$ cat src/rtl/day1_feeder.sv
// ASCII decimal-line feeder: turns newline-separated numbers into par_input/next_val strobes.
// Optional FEEDER_CR_SKIP_EN: silently drop carriage returns so CRLF input parses like LF.
module day1_feeder (
    input  logic        clk,
    input  logic        rst,
    input  logic [7:0]  in_byte,
    input  logic        in_valid,
    output logic        in_ready,
    output logic [31:0] par_input,
    output logic        next_val,
    output logic [15:0] value_count,
    output logic [15:0] group_count,
    output logic        done,
    output logic        err
);

    typedef enum logic [2:0] {
        S_IDLE,
        S_SETUP,
        S_PULSE,
        S_HOLD,
        S_DONE
    } state_t;

    state_t      state_q, state_d;
    logic [31:0] accum_q, accum_d;
    logic [31:0] par_input_q, par_input_d;
    logic [15:0] value_count_q, value_count_d;
    logic [15:0] group_count_q, group_count_d;
    logic        digits_seen_q, digits_seen_d;
    logic        pend_zero_q, pend_zero_d;
    logic        eot_q, eot_d;
    logic        err_q, err_d;
    logic        accept;
    logic        is_digit;

    assign in_ready    = (state_q == S_IDLE) && !rst;
    assign next_val    = (state_q == S_PULSE);
    assign done        = (state_q == S_DONE);
    assign par_input   = par_input_q;
    assign value_count = value_count_q;
    assign group_count = group_count_q;
    assign err         = err_q;

    assign accept   = in_valid && in_ready;
    assign is_digit = (in_byte >= 8'h30) && (in_byte <= 8'h39);

    always_comb begin
        state_d       = state_q;
        accum_d       = accum_q;
        par_input_d   = par_input_q;
        value_count_d = value_count_q;
        group_count_d = group_count_q;
        digits_seen_d = digits_seen_q;
        pend_zero_d   = pend_zero_q;
        eot_d         = eot_q;
        err_d         = err_q;

        case (state_q)
            S_IDLE: begin
                if (accept) begin
                    if (is_digit) begin
                        accum_d       = (accum_q * 32'd10) + {28'd0, in_byte[3:0]};
                        digits_seen_d = 1'b1;
                    end else if (in_byte == 8'h0A) begin
                        par_input_d   = digits_seen_q ? accum_q : 32'd0;
                        accum_d       = 32'd0;
                        digits_seen_d = 1'b0;
                        state_d       = S_SETUP;
                    end else if (in_byte == 8'h04) begin
                        // A pending number is flushed first, then the closing zero follows.
                        par_input_d   = digits_seen_q ? accum_q : 32'd0;
                        pend_zero_d   = digits_seen_q;
                        eot_d         = 1'b1;
                        accum_d       = 32'd0;
                        digits_seen_d = 1'b0;
                        state_d       = S_SETUP;
`ifdef FEEDER_CR_SKIP_EN
                    end else if (in_byte == 8'h0D) begin
                        err_d = err_q;
`endif
                    end else begin
                        err_d = 1'b1;
                    end
                end
            end
            S_SETUP: state_d = S_PULSE;
            S_PULSE: begin
                value_count_d = value_count_q + 16'd1;
                if (par_input_q == 32'd0) begin
                    group_count_d = group_count_q + 16'd1;
                end
                state_d = S_HOLD;
            end
            S_HOLD: begin
                if (pend_zero_q) begin
                    par_input_d = 32'd0;
                    pend_zero_d = 1'b0;
                    state_d     = S_SETUP;
                end else if (eot_q) begin
                    state_d = S_DONE;
                end else begin
                    state_d = S_IDLE;
                end
            end
            S_DONE:  state_d = S_DONE;
            default: state_d = S_IDLE;
        endcase
    end

    always_ff @(posedge clk) begin
        if (rst) begin
            state_q       <= S_IDLE;
            accum_q       <= 32'd0;
            par_input_q   <= 32'd0;
            value_count_q <= 16'd0;
            group_count_q <= 16'd0;
            digits_seen_q <= 1'b0;
            pend_zero_q   <= 1'b0;
            eot_q         <= 1'b0;
            err_q         <= 1'b0;
        end else begin
            state_q       <= state_d;
            accum_q       <= accum_d;
            par_input_q   <= par_input_d;
            value_count_q <= value_count_d;
            group_count_q <= group_count_d;
            digits_seen_q <= digits_seen_d;
            pend_zero_q   <= pend_zero_d;
            eot_q         <= eot_d;
            err_q         <= err_d;
        end
    end

endmodule

$ cat config.mk
export PLATFORM = ihp-sg13g2
export DESIGN_NAME = day1_feeder
export DESIGN_NICKNAME = d
export VERILOG_FILES = /design/src/rtl/day1_feeder.sv
export SDC_FILE = /design/constraint.sdc
export NUM_CORES = 1
export LEC_CHECK = 0
export BUFFER_PORTS_ARGS = -buffer_cell sg13g2_buf_4
export CAP_MARGIN = 40
export CORE_ASPECT_RATIO = 0.8
export CORE_MARGIN = 35
export CORE_UTILIZATION = 29
export DETAILED_ROUTE_END_ITERATION = 12
export PLACE_DENSITY = 0.53
export SETUP_SLACK_MARGIN = 0.2
export SLEW_MARGIN = 20
export SYNTH_ARGS = -nofsm -noshare
export SYNTH_HDL_FRONTEND = slang
export SYNTH_SLANG_ARGS = --single-unit
$ cat constraint.sdc
create_clock -name clk -period 4.5 [get_ports clk]
set_input_delay 0.225 -clock clk [delete_from_list [all_inputs] [get_ports clk]]
set_output_delay 0.225 -clock clk [all_outputs]
set_load 0.005 [all_outputs]
After elaboration in Yosys (flattened, before gate mapping)
Index checks and enable logic that the tools add are counted.

word-level totals
  register bits after elaboration = 103
  input bits = 11
  output and inout bits = 68

cells by class
  add/subtract/negate cells = 3
  multipliers = 1
  $lt $le $gt $ge = 2
  equality and inequality tests = 12
  mux-type cells = 25
  bitwise logic cells = 3
  reduce and logical (&&, ||, !) cells = 15

operator list
  kind                   number
  $mux 32                9
  $pmux 32 s2            1
  $add 16x1->16 const B  2
  $add 32x4->32          1
  $logic_not 32->1       1
  $mul 32x3->31 const B  1
  $reduce_and 5->1       4
  $mux 3                 6
  $pmux 3 s5             1
  $eq 8x3->1 const B     1
  $eq 8x4->1 const B     1
  $ge 8x6->1 const B     1
  $le 8x6->1 const B     1
  $ne 2x2->1 const B     4
  $mux 1                 7
  $eq 3x2->1 const B     2
  $reduce_and 3->1       2
  $eq 3x1->1 const B     1
  $eq 3x3->1 const B     1
  $logic_and 1x1->1      3
  $logic_not 3->1        1
  $ne 3x1->1 const B     1
  $not 1->1              3
  $reduce_bool 3->1      1
  other kinds (5)        5

Logic depth before layout (Yosys ltp)
Gate-level depths: netlist of run 1.

  depth in word-level cells = 6
  mapped depth = 16
  depth with buffers taken out = 12

Worst setup path before layout of run 1
Ideal clock, no wire load.

  kind = reg2reg
  start point = reg accum_q[6]
  end point = reg accum_q[31]
  setup time = 132 ps
  data arrival time = 2411 ps
  required time = 4368 ps
  path slack = 1956 ps
  cell stages (with the launch flop) = 16
  buffers on the path = 3
  clock period less this slack = 2544 ps
  cell sequence = dfrbpq_1 -> buf_16 -> xor2_1 -> nand3_1 -> nand3_1 -> mux2_1 -> or4_1 -> buf_1 -> nand3b_1 -> nor4_2 -> nand4_1 -> buf_2 -> nor4_2 -> nand4_1 -> mux2_1 -> nand4_1

between the ends
  longest elaborated chain between the ends = 3

ends and longest elaborated chain
  what                      line  text
  start: declaration        26    logic [31:0] accum_q, accum_d;
  start signal: assignment  124   accum_q <= accum_d;
  $mul 32x3->31             63    accum_d = (accum_q * 32'd10) + {28'd0, in_byte[3:0]};
  $add 32x4->32             63
  $mux 32                   62    if (is_digit) begin

Every way passes these cells.
A chain may end at the register's enable or synchronous reset.

Final worst setup path of run 1
  start point = reg accum_q[5]
  end point = reg accum_q[31]

Same word-level chain as after synthesis.

==> results of run 1 <==
[how the worst max path moves through the flow]
stage                                  from  cells after the start                  endpoint
floorplan           accum_q[6]$_SDFFE_PP0P_                     15  accum_q[31]$_SDFFE_PP0P_
global placement    accum_q[5]$_SDFFE_PP0P_                     14  accum_q[31]$_SDFFE_PP0P_
detailed placement  accum_q[5]$_SDFFE_PP0P_                     14  accum_q[31]$_SDFFE_PP0P_
CTS                 accum_q[5]$_SDFFE_PP0P_                     14  accum_q[31]$_SDFFE_PP0P_
global route        accum_q[5]$_SDFFE_PP0P_                     14  accum_q[31]$_SDFFE_PP0P_
finish              accum_q[5]$_SDFFE_PP0P_                     14  accum_q[31]$_SDFFE_PP0P_
[cells in the final DEF (no fill, tap or decap), drive strengths merged, types with 56 or more instances in the layout]
cell,n
xnor2,77
tiehi,103
a21oi,123
nand2,122
nand3,99
inv,56
buf,204
nor2,108
dfrbpq,103
o21ai,82
[layout make-up]
cell class | instances | area [um^2] | share of cell area, %
multi-input combinational | 976 | 9790 | 52.8
sequential | 103 | 5050 | 27.2
timing repair buffer | 187 | 1920 | 10.4
clock buffer | 17 | 749 | 4.04
tie | 103 | 748 | 4.03
inverter | 47 | 256 | 1.38
clock inverter | 9 | 49.0 | 0.264
[power by group through the flow]
stage	Combinational (W)	Sequential (W)	Clock [W]
2_1_floorplan	0.0000261	0.00125	0
3_3_place_gp	0.0000388	0.00125	0
3_5_place_dp	0.0000387	0.00125	0
4_1_cts	0.0000387	0.00124	0.000846
5_1_grt	0.0000451	0.00124	0.000881
6_report	0.0000394	0.00124	0.000829
[through the flow]
step	setup slack (ns)	utilization [%]	std cells	total power, W	area [um^2]
final	1.07	33.6	1442	0.00211	18600
after global routing	0.614	33.6	1442	0.00217	18600
after CTS	1.03	33.6	1442	0.00213	18600
after detailed placement	1.05	32.2	1416	0.00129	17800
after global placement	1.15	32.2	1416	0.00129	17800
after floorplan	1.96	-	1343	0.00128	17100
[registers in the layout, indices dropped and copies added (netlist names)]
signal and flops:
accum_q 32, par_input 32, group_count 16, value_count 16
state_q 3, digits_seen_q 1, eot_q 1, err 1
pend_zero_q 1
[kinds of logic (layout without fill, tap and decap cells)]
family                 after synthesis  in the layout  synth area share, %
AO/OA/AOI/OAI                      261            261                 15.7
XOR/XNOR                           119            119                 10.5
buffers and inverters              161            260                 9.42
flip-flops                         103            103                 30.8
multiplexers                         8              8                 1.01
other                                1            103               0.0443
AND/OR/NAND/NOR                    588            588                 32.5
[critical path: cells and delay by family, from the launching register on]
| kind | cells | cell delay, ns |
|---|---|---|
| DFF | 1 | 0.21 |
| AOI/OAI and AO/OA | 2 | 0.65 |
| xor gates and xnor gates | 1 | 0.18 |
| buffers and inverters | 2 | 0.39 |
| muxes | 1 | 0.19 |
| and+or+nand+nor | 8 | 1.68 |
[routing by layer]
layer   vias up  part of all wire [%]  global-route usage, %
Metal5        -                     0                      0
Metal4        0                   2.0                 0.0615
Metal3      111                    48                   9.10
Metal2     3957                    50                   11.5
Metal1     4637                     -                      -
==> impl_metrics.py, run 1 <==
metrics = {
    "status": {
        "run_status": "finished, violations left",
        "violations": "fanout limit",
    },
    "global_routing": {
        "grt_pass1_vias": 8855,
        "antenna_found_initial": 0,
        "grt_pass1_wl_mm": 58.2,
        "gr-total-overflow": 0,
        "grtUsageTotal_pct": 5.11,
        "grt_max_degree": 17,
    },
    "floorplan": {
        "die_area_um2": 94900,
        "io_pins": 79,
        "die_w_um": 336,
        "floorplan.initialDensity_pct": 29.7,
        "rows": 55,
        "design.core.area_um2": 55200,
        "tap_cells": 0,
        "dieHeight_um": 283,
    },
    "placed_design": {
        "io_buffers": 78,
        "dp_hpwl_mm": 30.7,
        "place.gp.congestion": 0.514,
    },
    "finish": {
        "syn_to_final_growth_pct": 13.3,
        "layout-drive-gt1-share_pct": 7.35,
        "insertedDiodeCount": 0,
        "nFillCells": 3668,
        "nets": 1446,
    },
    "route": {
        "ant_nets": 0,
        "num_vias": 8705,
        "via_per_inst": 6.04,
        "route.metal4.wl_um": 756,
        "drt-initial-drc-count": 409,
        "metal2Wirelength_mm": 18.5,
        "wire_per_inst_um": 25.9,
        "finalWirelength_mm": 37.3,
        "drcViolationCount": 0,
        "drtPass1Iterations": 5,
        "dr_wl_metal3_mm": 18.0,
    },
    "worst_setup_path": {
        "rr_startpoint": "accum_q[5]$_SDFFE_PP0P_",
        "crit_path_top_delay_cell": "a221oi_1",
        "reg2reg_depth": 14,
        "r2r_setup_slack_ns": 1.07,
        "crit_arrival_ns": 3.60,
        "critPathRequiredTime_ns": 4.67,
        "critPathKind": "flop to flop",
        "cp_slowest_stage_delay_ns": 0.48,
        "cp-start-kind": "flop",
        "critPathMaxFanout": 8,
        "r2r_end": "accum_q[31]$_SDFFE_PP0P_",
        "crit_path_end_kind": "flop",
        "crit_path_frequent_cell": "nand4_1",
        "path_cells": "buf_1 > buf_1 > nand2_1 > nor2_1 > nor2_1 > a221oi_1 > o21ai_1 > xnor2_1 > nor4_2 > nand4_1 > nor4_2 > nand4_1 > mux2_1 > nand4_1",
    },
    "synth": {
        "netlist_instances": 1241,
        "synth.most_common_cell": "a21oi_1",
        "synth_commonest_cells": "a21oi_1, nand2_1, nor2_1, dfrbpq_1, nand3_1",
        "seq_area_frac_synth_pct": 30.8,
        "avgSynthCellArea_um2": 13.2,
        "yosysWarnings": 1,
        "synth_top_area_cell": "dfrbpq_1",
        "synth_top_cells_by_area": "dfrbpq_1, xnor2_1, a21oi_1, nand3_1, nand2_1",
        "synth_flop_cell": "dfrbpq_1",
        "synth_top_area_share_pct": 30.8,
        "ys_seq_elements": 103,
        "synth.distinct_cells": 38,
        "synthesis.area_um2": 16400,
    },
    "sta": {
        "fin_hold_ws_ns": 0.0872,
        "drv_fanout": 1,
        "slew_headroom_pct": 76.8,
        "setup_violations": 0,
        "finalMaxSlewViolations": 0,
        "clock_skew_ns": 0.00593,
        "tns_ns": 0,
        "finalHoldViolCount": 0,
        "max_freq_mhz": 291,
        "worst_pin_slew_ns": 0.582,
        "period_needed_ns": 3.43,
        "fin_crit_sh_pct": 76.3,
        "rsz0062_at_grt": "false",
    },
    "cts": {
        "ctsResizeCount": 0,
        "root_buffer": "buf_8",
        "htreeDepth": 4,
        "cts_max_path_buffers": 2,
        "clk_pin_slew_ns": 0.03,
        "cts.sinks": 103,
        "hold_buffers": 0,
        "cts_tree": "built",
        "cts_buffers": 17,
        "clock_latency_ns": 0.30,
        "cts_setup_buffers": 0,
    },
    "worst_hold_path": {
        "whs_endpoint": "par_input[13]$_SDFFE_PP0P_",
        "hold_start": "rst",
        "hold_path_depth": 2,
        "hp-class": "input port to flop",
    },
    "power": {
        "powerDensity_nw_per_um2": 114,
        "p_leak_nw": 2360,
        "switchingPower_w": 0.000317,
        "pwr-share-seq_pct": 58.8,
        "switching_share_pct": 15.0,
        "ir_drop_v": 0.00258,
        "power_frac_comb_pct": 1.9,
        "intPower_w": 0.00179,
        "clkPwrFrac_pct": 39.3,
    },
    "run": {
        "drv_cap": 0,
    },
}
(Power assumes the default switching activity.)
==> run 2: changes to the inputs <==
Settings changed: PLACE_DENSITY 0.53 to 0.55.
Clock period 4.5 ns to 2.78 ns, I/O delays scaled along.
==> run 2 against run 1 <==
Against the previous run: the flow still finishes with violations (fanout limit); routed wire length up 6.7%; largest cell class unchanged; global-route usage is 0.13 points higher; critical endpoint unchanged; worst setup slack got worse by 0.85 ns.
==> impl_metrics.py, run 2 (synthesis results as in run 1) <==
metrics = {
    "global_routing": {
        "grt-busiest-layer": "Metal2",
        "gr-total-overflow": 0,
        "grtUsageTotal_pct": 5.23,
        "grt_pass1_vias": 9251,
        "antenna_found_initial": 0,
        "use_metal2_pct": 12.1,
        "grt_util_metal3_pct": 9.07,
        "grtUsagemetal4_pct": 0.0483,
        "grt_max_degree": 17,
        "grt_pass1_wl_mm": 60.1,
    },
    "placed_design": {
        "dp_hpwl_mm": 31.7,
        "io_buffers": 78,
        "place.gp.congestion": 0.513,
        "place_ws_ns": 0.0877,
    },
    "worst_setup_path": {
        "crit_path_top_delay_cell": "dfrbpq_2",
        "reg2reg_depth": 18,
        "crit_arrival_ns": 2.73,
        "critPathRequiredTime_ns": 2.95,
        "rr_startpoint": "accum_q[6]$_SDFFE_PP0P_",
        "cp-start-kind": "flop",
        "critPathMaxFanout": 7,
        "cp_slowest_stage_delay_ns": 0.21,
        "r2r_end": "accum_q[31]$_SDFFE_PP0P_",
        "critPathKind": "flop to flop",
        "crit_path_frequent_cell": "nand4_1",
        "path_cells": "buf_8 > buf_4 > or2_1 > nand4_1 > and4_2 > buf_1 > a21o_1 > a221oi_1 > buf_2 > mux2_1 > nor4_2 > nand4_1 > buf_2 > nor4_2 > nand4_1 > buf_2 > mux2_1 > nand4_1",
        "r2r_setup_slack_ns": 0.22,
        "crit_path_end_kind": "flop",
    },
    "power": {
        "report.power.total_w": 0.00341,
        "ir_drop_v": 0.0190,
        "powerDensity_nw_per_um2": 168,
        "p_leak_nw": 2270,
    },
    "worst_hold_path": {
        "hp-class": "input port to flop",
        "hold_path_depth": 3,
        "hold_start": "in_byte[0]",
        "whs_endpoint": "accum_q[0]$_SDFFE_PP0P_",
    },
    "floorplan": {
        "rows": 55,
        "tap_cells": 0,
        "floorplan.initialDensity_pct": 29.7,
        "dieHeight_um": 283,
        "die_w_um": 336,
        "design.core.area_um2": 55200,
        "die_area_um2": 94900,
        "io_pins": 79,
    },
    "cts": {
        "cts.sinks": 103,
        "cts_max_path_buffers": 2,
        "cts_tree": "built",
        "clk_pin_slew_ns": 0.03,
        "root_buffer": "buf_8",
        "clock_latency_ns": 0.30,
        "htreeDepth": 4,
        "cts_buffers": 17,
    },
    "route": {
        "drt-initial-drc-count": 399,
        "finalWirelength_mm": 39.8,
        "wire_per_inst_um": 24.9,
        "num_vias": 9346,
        "drcViolationCount": 0,
        "ant_nets": 0,
        "via_per_inst": 5.85,
        "drtPass1Iterations": 4,
    },
    "sta": {
        "clock_skew_ns": 0.00696,
        "max_freq_mhz": 390,
        "slew_headroom_pct": 83.7,
        "finalHoldViolCount": 0,
        "rsz0062_at_grt": "true",
        "worst_pin_slew_ns": 0.409,
        "drv_fanout": 1,
        "period_needed_ns": 2.56,
        "fin_crit_sh_pct": 92.2,
        "setup_violations": 0,
        "tns_ns": 0,
        "finalMaxSlewViolations": 0,
        "fin_ws_ns": 0.217,
    },
    "finish": {
        "layout-drive-gt1-share_pct": 13.6,
        "nFillCells": 3641,
        "syn_to_final_growth_pct": 24.1,
        "nets": 1602,
        "final_common_cell": "buf_1",
        "final_cell_mix": "buf_1, nand2_1, a21oi_1, nor2_1, tiehi",
        "insertedDiodeCount": 0,
    },
    "status": {
        "run_status": "finished, violations left",
        "violations": "fanout limit",
    },
    "run": {
        "drv_cap": 0,
    },
}
==> run 2: how the worst max path moves through the flow <==
stage	startpoint	endpoint	slack, ns	cells past startpoint
4_1_cts	accum_q[3]$_SDFFE_PP0P_	accum_q[31]$_SDFFE_PP0P_	0.17	17
3_5_place_dp	accum_q[5]$_SDFFE_PP0P_	accum_q[31]$_SDFFE_PP0P_	0.09	17
5_1_grt	accum_q[9]$_SDFFE_PP0P_	accum_q[28]$_SDFFE_PP0P_	0.04	22
2_1_floorplan	accum_q[6]$_SDFFE_PP0P_	accum_q[31]$_SDFFE_PP0P_	0.24	15
6_report	accum_q[6]$_SDFFE_PP0P_	accum_q[31]$_SDFFE_PP0P_	0.22	18
3_3_place_gp	accum_q[6]$_SDFFE_PP0P_	accum_q[27]$_SDFFE_PP0P_	0.16	16
==> run 2: area by class of cell <==
| class | count | area [um^2] | share of cell area (%) |
|---|---|---|---|
| multi-input cells | 976 | 9980 | 49.0 |
| flip-flops and latches | 103 | 5080 | 25.0 |
| repair buffers | 343 | 3480 | 17.1 |
| clock buffers | 17 | 749 | 3.68 |
| tie cells | 103 | 748 | 3.68 |
| inverters | 47 | 261 | 1.28 |
| clock inverters | 9 | 49.0 | 0.241 |
==> run 2: power breakdown <==
group          internal (W)  switching [W]   total, W
Combinational     0.0000206      0.0000468  0.0000676
Clock              0.000871       0.000456    0.00133
Sequential          0.00201     0.00000132    0.00201
Total               0.00290       0.000505    0.00341
==> run 2: layer usage <==
metal / share of wire, % / vias up / wire length, um
Metal1: - / 4945 / -
Metal2: 52 / 4250 / 20700
Metal3: 46 / 151 / 18300
Metal4: 2.1 / 0 / 820
Metal5: 0 / - / 0
==> run 2: worst max-delay path, delay by kind of cell (launching register included) <==
kind                   cells  cell delay, ns
muxes                      2            0.31
buffers and inverters      6            0.61
and+or+nand+nor            8            1.08
AOI/OAI and AO/OA          2            0.21
DFF                        1            0.21
==> run 2: repair_timing <==
action,CTS,global route
hold endpoints to repair,1,0
resized for setup,9,97
setup buffers,9,79
endpoints found under the setup margin,10,15
hold buffers,1,0
pin swaps,9,76
==> run 2: per-stage QoR <==
| stage | hold slack, ns | std cells | cell area, um^2 | util, % |
|---|---|---|---|---|
| after floorplan | 0.245 | 1343 | 17100 | - |
| after global placement | 0.285 | 1483 | 18300 | 33.2 |
| after detailed placement | 0.289 | 1483 | 18300 | 33.2 |
| after CTS | 0.00729 | 1519 | 19200 | 34.9 |
| after global routing | 0.0249 | 1598 | 20300 | 36.9 |
| final | 0.0272 | 1598 | 20300 | 36.9 |
==> run 3: changes to the inputs <==
Settings changed: CORE_ASPECT_RATIO 0.8 to default.
==> run 3 against run 2 <==
Against the previous run: global-route usage about the same; die area down 0.22%; core utilization fell by 0.88 points; largest power group unchanged; clock power hardly changed; critical path depth up 9; design area is 1.5% lower; register-to-register slack hardly changed; the run still ends with fanout limit unresolved; cell count down 0.81%; via count is 1.5% higher; non-clock buffer count fell by 13; flip-flop and latch count did not move; routed wire length shrank 0.42%.
==> impl_metrics.py, run 3 (synthesis results as in run 1) <==
metrics = {
    "status": {
        "run_status": "finished, violations left",
        "violations": "fanout limit",
    },
    "worst_setup_path": {
        "crit_path_end_kind": "flop",
        "crit_arrival_ns": 2.74,
        "critPathRequiredTime_ns": 2.95,
        "crit_path_frequent_cell": "buf_1",
        "crit_family": "buffers and inverters",
        "cp-start-kind": "flop",
        "crit_path_top_delay_cell": "dfrbpq_2",
        "critPathBufInv": 19,
        "critPathMaxFanout": 8,
        "cp_slowest_stage_delay_ns": 0.21,
        "critPathKind": "flop to flop",
    },
    "route": {
        "drtPass1Iterations": 5,
        "ant_nets": 0,
        "wire_per_inst_um": 25.0,
        "num_vias": 9490,
        "via_per_inst": 5.99,
        "drt-initial-drc-count": 484,
        "drcViolationCount": 0,
        "finalWirelength_mm": 39.6,
    },
    "global_routing": {
        "grt_pass1_wl_mm": 59.1,
        "antenna_found_initial": 0,
        "gr-total-overflow": 0,
        "grt_max_degree": 17,
        "grt_pass1_vias": 9078,
        "grtUsageTotal_pct": 5.26,
    },
    "cts": {
        "clock_latency_ns": 0.31,
        "root_buffer": "buf_8",
        "cts_buffers": 17,
        "cts_tree": "built",
        "cts_max_path_buffers": 2,
        "cts.sinks": 103,
        "htreeDepth": 4,
        "clk_pin_slew_ns": 0.03,
    },
    "power": {
        "powerDensity_nw_per_um2": 171,
        "p_leak_nw": 2310,
        "ir_drop_v": 0.00289,
    },
    "sta": {
        "drv_fanout": 1,
        "clock_skew_ns": 0.0173,
        "finalMaxSlewViolations": 0,
        "setup_violations": 0,
        "max_freq_mhz": 389,
        "period_needed_ns": 2.57,
        "rsz0062_at_grt": "true",
        "tns_ns": 0,
        "fin_ws_ns": 0.212,
        "finalHoldViolCount": 0,
        "worst_pin_slew_ns": 0.470,
        "slew_headroom_pct": 81.2,
        "fin_crit_sh_pct": 92.4,
    },
    "floorplan": {
        "die_w_um": 308,
        "io_pins": 79,
        "dieHeight_um": 308,
        "tap_cells": 0,
        "rows": 62,
        "floorplan.initialDensity_pct": 29.4,
        "design.core.area_um2": 55700,
        "die_area_um2": 94700,
    },
    "run": {
        "drv_cap": 0,
    },
    "finish": {
        "nFillCells": 3726,
        "final_cell_mix": "buf_1, nand2_1, a21oi_1, nor2_1, tiehi",
        "insertedDiodeCount": 0,
        "regArea_um2": 5070,
        "layout-drive-gt1-share_pct": 11.9,
        "nets": 1589,
        "syn_to_final_growth_pct": 22.2,
        "multi_input_area_um2": 9910,
        "final_common_cell": "buf_1",
    },
    "worst_hold_path": {
        "hp-class": "input port to flop",
    },
    "placed_design": {
        "io_buffers": 78,
        "dp_hpwl_mm": 31.7,
        "place.gp.congestion": 0.522,
        "place_ws_ns": 0.0166,
    },
}
[run 3: cell count changes in the layout (fill, tap and decap cells not counted), sizes merged]
cell  previous run  this run
buf            359       346
[run 3: where the power goes]
| group | internal (W) | switching [W] |
|---|---|---|
| Combinational | 0.0000197 | 0.0000462 |
| Sequential | 0.00201 | 0.00000142 |
| Clock | 0.000873 | 0.000470 |
[run 3: worst paths after layout]
| path | start | end | slack [ns] | cells past startpoint |
|---|---|---|---|---|
| hold / removal | in_byte[0] | accum_q[0]$_SDFFE_PP0P_ | 0.04 | 3 |
| setup / recovery | accum_q[5]$_SDFFE_PP0P_ | accum_q[8]$_SDFFE_PP0P_ | 0.21 | 27 |
| setup reg to reg | accum_q[5]$_SDFFE_PP0P_ | accum_q[8]$_SDFFE_PP0P_ | 0.21 | 27 |
| hold reg to reg | err$_SDFFE_PP0P_ | err$_SDFFE_PP0P_ | 0.30 | 2 |
[run 3: through the flow]
| stage | hold slack, ns | area [um^2] | power (W) | instances | utilization [%] |
|---|---|---|---|---|---|
| floorplan | 0.245 | 17100 | 0.00207 | 1343 | - |
| global placement | 0.300 | 18400 | 0.00209 | 1486 | 33.0 |
| detailed placement | 0.302 | 18400 | 0.00209 | 1486 | 33.0 |
| CTS | 0.0135 | 19300 | 0.00345 | 1525 | 34.7 |
| global route | 0.0323 | 20000 | 0.00352 | 1585 | 36.0 |
| finish | 0.0379 | 20000 | 0.00342 | 1585 | 36.0 |
[run 3: worst reg2reg max path: cells and delay by family, from the launching register on]
kind	cells	stage delay [ns]
buffers and inverters	19	1.40
AOI/OAI and AO/OA	3	0.35
and+or+nand+nor	3	0.24
DFF	1	0.21
xor gates and xnor gates	2	0.21
[run 3: area by class of cell]
class | count | share of cell area [%]
repair buffers | 330 | 16.2
inverters | 47 | 1.29
tie cells | 103 | 3.73
clock buffers | 17 | 3.74
clock inverters | 9 | 0.245
multi-input cells | 976 | 49.5
flip-flops and latches | 103 | 25.3
[run 3: per-layer routing]
layer / global-route usage [%] / wire (um) / vias up / part of all wire [%]
Metal1: - / - / 4913 / -
Metal2: 12.8 / 20600 / 4323 / 52
Metal3: 8.62 / 17500 / 251 / 44
Metal4: 0.00895 / 1500 / 3 / 3.8
Metal5: 0 / 20 / - / 0.050
[run 3: what timing repair did]
item / CTS / global route
setup endpoints to repair: 12 / 15
hold buffers: 1 / 0
setup buffers: 12 / 60
pin swaps: 18 / 56
hold endpoints to repair: 2 / 0
resized for setup: 21 / 52
